[config.mk]
export PLATFORM = asap7
export DESIGN_NAME = jtdd_romcache_flat
export DESIGN_NICKNAME = d
export VERILOG_FILES = /design/src/rtl/jtdd_romcache_pkg.sv /design/src/rtl/jtdd_romcache_if.sv /design/src/rtl/jtdd_romcache_way.sv /design/src/rtl/jtdd_romcache.sv /design/src/flat_wrapper.sv
export SDC_FILE = /design/constraint.sdc
export NUM_CORES = 1
export LEC_CHECK = 0
export ABC_AREA = 1
export BUFFER_PORTS_ARGS = -buffer_cell BUFx2_ASAP7_75t_R
export CAP_MARGIN = 20
export CORE_MARGIN = 1.5
export CORE_UTILIZATION = 54
export CORNER = TC
export CTS_CLUSTER_DIAMETER = 40
export DETAILED_ROUTE_END_ITERATION = 16
export PLACE_DENSITY = 0.79
export SETUP_SLACK_MARGIN = 5.0
export SLEW_MARGIN = 40
export SYNTH_ARGS = -nofsm -noshare
export SYNTH_HDL_FRONTEND = slang
export SYNTH_SLANG_ARGS = --single-unit
[constraint.sdc]
# times in ps, capacitances in fF
create_clock -name clk -period 390 [get_ports clk]
set_input_delay 97.5 -clock clk [delete_from_list [all_inputs] [get_ports clk]]
set_output_delay 97.5 -clock clk [all_outputs]
set_load 10 [all_outputs]
[src/rtl/jtdd_romcache_pkg.sv]
// Shared types for the two-entry 6809 ROM read cache.
// FSM encoding and the byte-lane select used by each way.
package jtdd_romcache_pkg;

  typedef enum logic [1:0] {
    StIdle = 2'd0,
    StReq  = 2'd1,
    StWait = 2'd2
  } state_e;

  function automatic logic [7:0] byte_sel(input logic [31:0] word, input logic [1:0] sel);
    logic [31:0] shifted;
    shifted = word >> {sel, 3'b000};
    return shifted[7:0];
  endfunction

endpackage

[src/rtl/jtdd_romcache_if.sv]
// CPU-side ROM port plus SDRAM req/ack/dok handshake for jtdd_romcache.
// The cache itself binds to the slave modport.
interface jtdd_romcache_if #(
  parameter int unsigned AW = 18
);
  logic          cpu_cs;
  logic [AW-1:0] cpu_addr;
  logic [7:0]    cpu_data;
  logic          cpu_ok;
  logic          flush;
  logic          sdram_req;
  logic [AW-3:0] sdram_addr;
  logic          sdram_ack;
  logic          sdram_dok;
  logic [31:0]   sdram_data;

  modport master (
    output cpu_cs, cpu_addr, flush, sdram_ack, sdram_dok, sdram_data,
    input  cpu_data, cpu_ok, sdram_req, sdram_addr
  );

  modport slave (
    input  cpu_cs, cpu_addr, flush, sdram_ack, sdram_dok, sdram_data,
    output cpu_data, cpu_ok, sdram_req, sdram_addr
  );
endinterface

[src/rtl/jtdd_romcache_way.sv]
// One cache entry: valid/tag/line storage, tag compare and byte select.
// Flush wins over a simultaneous write of the valid bit.
module jtdd_romcache_way
  import jtdd_romcache_pkg::*;
#(
  parameter int unsigned AW = 18
) (
  input  logic          clk,
  input  logic          rst,
  input  logic          flush,
  input  logic          wr,
  input  logic [AW-3:0] wr_tag,
  input  logic [31:0]   wr_data,
  input  logic          cs,
  input  logic [AW-1:0] addr,
  output logic          hit,
  output logic [7:0]    dout
);

  logic          valid_q;
  logic [AW-3:0] tag_q;
  logic [31:0]   line_q;

  always_ff @(posedge clk or posedge rst) begin
    if (rst) begin
      valid_q <= 1'b0;
      tag_q   <= '0;
      line_q  <= '0;
    end else begin
      if (flush) begin
        valid_q <= 1'b0;
      end else if (wr) begin
        valid_q <= 1'b1;
      end
      if (wr) begin
        tag_q  <= wr_tag;
        line_q <= wr_data;
      end
    end
  end

  assign hit  = cs & valid_q & (tag_q == addr[AW-1:2]);
  assign dout = byte_sel(line_q, addr[1:0]);

endmodule

[src/rtl/jtdd_romcache.sv]
// Two-entry LRU read cache turning byte-wide CPU ROM reads into 32-bit SDRAM fetches.
// Hits answer combinationally; misses run a req/ack/dok handshake that is never aborted.
module jtdd_romcache
  import jtdd_romcache_pkg::*;
#(
  parameter int unsigned AW = 18
) (
  input logic             clk,
  input logic             rst,
  jtdd_romcache_if.slave  bus
);

  state_e        state_q, state_d;
  logic          req_q, req_d;
  logic [AW-3:0] addr_q, addr_d;
  logic          victim_q, victim_d;
  logic          lru_q, lru_d;
  logic          discard_q, discard_d;
  logic          fill;
  logic          hit0, hit1, hit_any;
  logic [7:0]    dout0, dout1;

  jtdd_romcache_way #(.AW(AW)) u_way0 (
    .clk     (clk),
    .rst     (rst),
    .flush   (bus.flush),
    .wr      (fill & ~victim_q),
    .wr_tag  (addr_q),
    .wr_data (bus.sdram_data),
    .cs      (bus.cpu_cs),
    .addr    (bus.cpu_addr),
    .hit     (hit0),
    .dout    (dout0)
  );

  jtdd_romcache_way #(.AW(AW)) u_way1 (
    .clk     (clk),
    .rst     (rst),
    .flush   (bus.flush),
    .wr      (fill & victim_q),
    .wr_tag  (addr_q),
    .wr_data (bus.sdram_data),
    .cs      (bus.cpu_cs),
    .addr    (bus.cpu_addr),
    .hit     (hit1),
    .dout    (dout1)
  );

  // Hits are masked while flushing so the CPU never sees a line being invalidated.
  assign hit_any = (hit0 | hit1) & ~bus.flush;

  always_comb begin
    state_d   = state_q;
    req_d     = req_q;
    addr_d    = addr_q;
    victim_d  = victim_q;
    lru_d     = lru_q;
    discard_d = discard_q;
    fill      = 1'b0;

    // Victim becomes the way not just hit: hit on way 0 -> lru 1, on way 1 -> lru 0.
    if (hit_any) lru_d = hit0;
    if (bus.flush && state_q != StIdle) discard_d = 1'b1;

    unique case (state_q)
      StIdle: begin
        if (bus.cpu_cs && !(hit0 | hit1) && !bus.flush) begin
          state_d  = StReq;
          addr_d   = bus.cpu_addr[AW-1:2];
          victim_d = lru_q;
          req_d    = 1'b1;
        end
      end
      StReq: begin
        if (bus.sdram_ack) begin
          state_d = StWait;
          req_d   = 1'b0;
        end
      end
      StWait: begin
        if (bus.sdram_dok) begin
          state_d   = StIdle;
          discard_d = 1'b0;
          if (!discard_q && !bus.flush) begin
            fill  = 1'b1;
            lru_d = ~victim_q;
          end
        end
      end
      default: state_d = StIdle;
    endcase
  end

  always_ff @(posedge clk or posedge rst) begin
    if (rst) begin
      state_q   <= StIdle;
      req_q     <= 1'b0;
      addr_q    <= '0;
      victim_q  <= 1'b0;
      lru_q     <= 1'b0;
      discard_q <= 1'b0;
    end else begin
      state_q   <= state_d;
      req_q     <= req_d;
      addr_q    <= addr_d;
      victim_q  <= victim_d;
      lru_q     <= lru_d;
      discard_q <= discard_d;
    end
  end

  assign bus.sdram_req  = req_q;
  assign bus.sdram_addr = addr_q;
  assign bus.cpu_ok     = hit_any;
  assign bus.cpu_data   = !hit_any ? 8'hFF : (hit0 ? dout0 : dout1);

endmodule
[src/flat_wrapper.sv]
// flat-port wrapper written by rule: the top's interface ports become plain ports
module jtdd_romcache_flat import jtdd_romcache_pkg::*;
#(
  parameter int unsigned AW = 18
)
  (clk, rst, bus_cpu_cs, bus_cpu_addr, bus_flush, bus_sdram_ack, bus_sdram_dok, bus_sdram_data, bus_cpu_data, bus_cpu_ok, bus_sdram_req, bus_sdram_addr);
  jtdd_romcache_if #(.AW(AW)) bus_i ();
  input logic clk;
  input logic rst;
  input wire logic [$bits(bus_i.cpu_cs)-1:0] bus_cpu_cs;
  input wire logic [$bits(bus_i.cpu_addr)-1:0] bus_cpu_addr;
  input wire logic [$bits(bus_i.flush)-1:0] bus_flush;
  input wire logic [$bits(bus_i.sdram_ack)-1:0] bus_sdram_ack;
  input wire logic [$bits(bus_i.sdram_dok)-1:0] bus_sdram_dok;
  input wire logic [$bits(bus_i.sdram_data)-1:0] bus_sdram_data;
  output wire logic [$bits(bus_i.cpu_data)-1:0] bus_cpu_data;
  output wire logic [$bits(bus_i.cpu_ok)-1:0] bus_cpu_ok;
  output wire logic [$bits(bus_i.sdram_req)-1:0] bus_sdram_req;
  output wire logic [$bits(bus_i.sdram_addr)-1:0] bus_sdram_addr;
  assign bus_i.cpu_cs = bus_cpu_cs;
  assign bus_i.cpu_addr = bus_cpu_addr;
  assign bus_i.flush = bus_flush;
  assign bus_i.sdram_ack = bus_sdram_ack;
  assign bus_i.sdram_dok = bus_sdram_dok;
  assign bus_i.sdram_data = bus_sdram_data;
  assign bus_cpu_data = bus_i.cpu_data;
  assign bus_cpu_ok = bus_i.cpu_ok;
  assign bus_sdram_req = bus_i.sdram_req;
  assign bus_sdram_addr = bus_i.sdram_addr;
  jtdd_romcache #(.AW(AW)) u_core (.clk(clk), .rst(rst), .bus(bus_i));
endmodule
==> results_dict.tcl <==
set metrics [dict create \
    drive_above_1_share_pct 24.09 \
    numCtsBuffers 17 \
    sw_frac_of_total_pct 37.17 \
    holdCritPathClass "in2async" \
    fmax_mhz 2071 \
    grt.overflow.total 0 \
    cp_cell_sequence "NAND2x2, INVx2, NOR2x1, NAND2x1, NOR2x1, NAND2x1, NOR3x1, NOR2x2, BUFx6f, NOR2x2, NAND3x1, BUFx6f" \
    max-vdd-ir-drop_uv 3719 \
    period_needed_ps 482.9 \
    endpoint_kind "output port" \
    cts_tree "done" \
    wl_um 2311 \
    core_um2 191.1 \
    fp.dieW_um 16.90 \
    grt_max_degree 67 \
    start_util_pct 54.57 \
    status "finished, violations left" \
    p_int_mw 1.087 \
    p_leak_nw 92.72 \
    placed_cell_area_um2 121.9 \
    fin_setup_tns_ps -798.3 \
    synthArstFlopShare_pct 100.0 \
    pin_count 82 \
    ys_seq_area_share_pct 43.62 \
    dp_hpwl_um 1692 \
    final_common_cell "AO21x1" \
    final_util_pct 67.33 \
    slew_headroom_pct 55.67 \
    synth_top_flop_cell "DFFASRHQNx1" \
    worstSetupStartpointType "flip-flop" \
    fin_crit_sh_pct 123.8 \
    holdWs_ps 28.05 \
    ys_ff_latch 120 \
    die_y_um 16.90 \
    violations "negative setup slack" \
    finalHoldViolations 0 \
    grt_usage_pct 9.968 \
    fin_skew_ps 5.679 \
    area_growth_pct 23.39 \
    place_congestion 0.5634 \
    avgSynthCellArea_um2 0.1367 \
    drv_cap 0 \
    layout_common_cells "AO21x1 (139), DFFASRHQNx1 (120), TIEHIx1 (120)" \
    placed_cells 1086 \
    path_clk_slew_ps 15 \
    vias_per_cell 6.754 \
    worst-path-buf-inv 3 \
    setup_viol 9 \
    htreeDepth 4 \
    netlist-cell-type-count 25 \
    rsz0062_at_grt "true" \
    netlist_area_um2 104.3 \
    std_cell_rows 51 \
    clock_sinks 120 \
    dieArea_um2 285.5 \
    vias 7585 \
    crit_type "reg2out" \
    pwr-share-seq_pct 37.8 \
    route.detailed.drc 0 \
    grt_pass1_wl_um 3592 \
    required_ps 293 \
    arrival_ps 385 \
    layout_setup_ws_ps -92.91 \
    postSynthCellCount 763 \
    yosys_warnings 1 \
    slew_violations 0 \
    combPwrFrac_pct 38.6 \
    detail_route.first_pass.iterations 4 \
    grt_pass1_vias 6870 \
    wl_per_cell_um 2.058 \
    cts_max_path_buffers 2 \
    diodes 0 \
    holdBufCountCts 0 \
    instances_no_fill 1123 \
    clkPwrFrac_pct 23.6 \
    nets 1064 \
    root_buffer "BUFx4" \
    clk_latency_ps 85 \
    cp_top_family "simple AND/OR/NAND/NOR gates" \
    power.switching_mw 0.6430 \
    ant_nets 0 \
    critPathMaxFanout 4 \
    powerDensity_nw_per_um2 13440 \
    drt_iter0_drc 193 \
    cpMaxStageDelayCell "DFFASRHQNx1" \
    tightest_slew_ps 141.9 \
    slowest_delay_ps 79 \
    stdcell_area_um2 128.7 \
    port_buffers 81 \
]
cells by family (layout without fill, tap and decap cells):
group	count (synthesis)	after routing	synth area share [%]
XOR/XNOR	18	18	2.768
AO/OA/AOI/OAI	194	194	18.06
buffers and inverters	126	264	7.033
AND/OR/NAND/NOR	304	305	28.47
other	1	120	0.04195
flip-flops	120	120	43.62
sequential cells by signal, indices dropped and copies added (netlist names):
register	count
u_core.u_way0.line_q	32
u_core.state_q	2
u_core.u_way1.line_q	32
u_core.u_way1.tag_q	16
u_core.u_way0.valid_q	1
u_core.lru_q	1
u_core.u_way1.valid_q	1
u_core.bus.sdram_addr	16
u_core.bus.sdram_req	1
u_core.victim_q	1
u_core.discard_q	1
u_core.u_way0.tag_q	16
path summary, 6_finish.rpt:
check	slack [ps]	from	end	cells past startpoint
worst min register to register	59	u_core.bus.sdram_req$_DFFE_PP0P_	u_core.bus.sdram_req$_DFFE_PP0P_	1
max in group asynchronous	254	rst	u_core.u_way1.line_q[0]$_DFFE_PP0P_	3
min in group clk	33	bus_sdram_data[13]	u_core.u_way1.line_q[13]$_DFFE_PP0P_	2
worst min-delay path	28	rst	u_core.u_way0.line_q[15]$_DFFE_PP0P_	2
worst max register to register	61	u_core.u_way0.tag_q[4]$_DFFE_PP0P_	u_core.bus.sdram_addr[7]$_DFFE_PP0P_	11
worst max-delay path	-93	u_core.u_way0.tag_q[4]$_DFFE_PP0P_	bus_cpu_data[2]	12
per-layer routing:
| layer | vias up | GRT usage, % | wire (um) |
|---|---|---|---|
| M3 | 578 | 18.97 | 1096 |
| M7 | - | 0 | 0 |
| M4 | 69 | 3.108 | 334 |
| M5 | 0 | 2.570 | 70 |
| M2 | 4098 | 24.35 | 809 |
| M1 | 2840 | - | - |
| M6 | 0 | 0 | 0 |
through the flow:
| stage | setup WS, ps | power [mW] |
|---|---|---|
| after global placement | -65.57 | 1.315 |
| final | -92.91 | 1.730 |
| after floorplan | -92.41 | 1.188 |
| after global routing | -108.0 | 1.781 |
| after detailed placement | -68.33 | 1.322 |
| after CTS | -94.19 | 1.730 |
final cells by class:
type / instances / area, um2
Fill cell: 1021 / 62.43
Multi-Input combinational cell: 517 / 52.23
Sequential cell: 120 / 45.49
Timing Repair Buffer: 157 / 13.91
Tie cell: 120 / 5.249
Clock buffer: 22 / 4.257
Inverter: 75 / 3.368
Tap cell: 102 / 2.974
Clock inverter: 10 / 1.196
cells in the mapped netlist (2+ instances only):
library cell,number,area (um2)
NAND3x1,34,5.453
BUFx2,38,2.770
XNOR2x2,2,0.3208
AND2x2,11,0.9623
BUFx3,10,0.8748
NOR2x2,3,0.4374
AOI22x1,5,0.7290
OAI21x1,21,2.449
AO32x1,8,0.9331
AOI21x1,4,0.4666
OA21x2,8,0.8165
AO21x1,140,12.25
NAND2x1,94,8.223
INVx1,75,3.281
BUFx6f,2,0.2916
NOR2x1,122,10.67
OAI22x1,7,1.021
AND3x1,33,2.887
DFFASRHQNx1,120,45.49
XOR2x2,16,2.566
NOR3x1,6,0.9623
power groups by stage:
stage / sequential, mW / clock, mW / combinational, mW
global placement: 0.658 / 0 / 0.657
floorplan: 0.647 / 0 / 0.541
finish: 0.654 / 0.408 / 0.668
CTS: 0.653 / 0.410 / 0.668
global route: 0.661 / 0.423 / 0.697
detailed placement: 0.658 / 0 / 0.664
what timing repair did:
item / 4_1_cts / 5_1_grt
endpoints found under the setup margin: 9 / 9
gates cloned: 1 / 0
resized for setup: 30 / 1
setup buffers: 3 / 1
pin swaps: 2 / 7
Power figures use the tool's default switching activity.
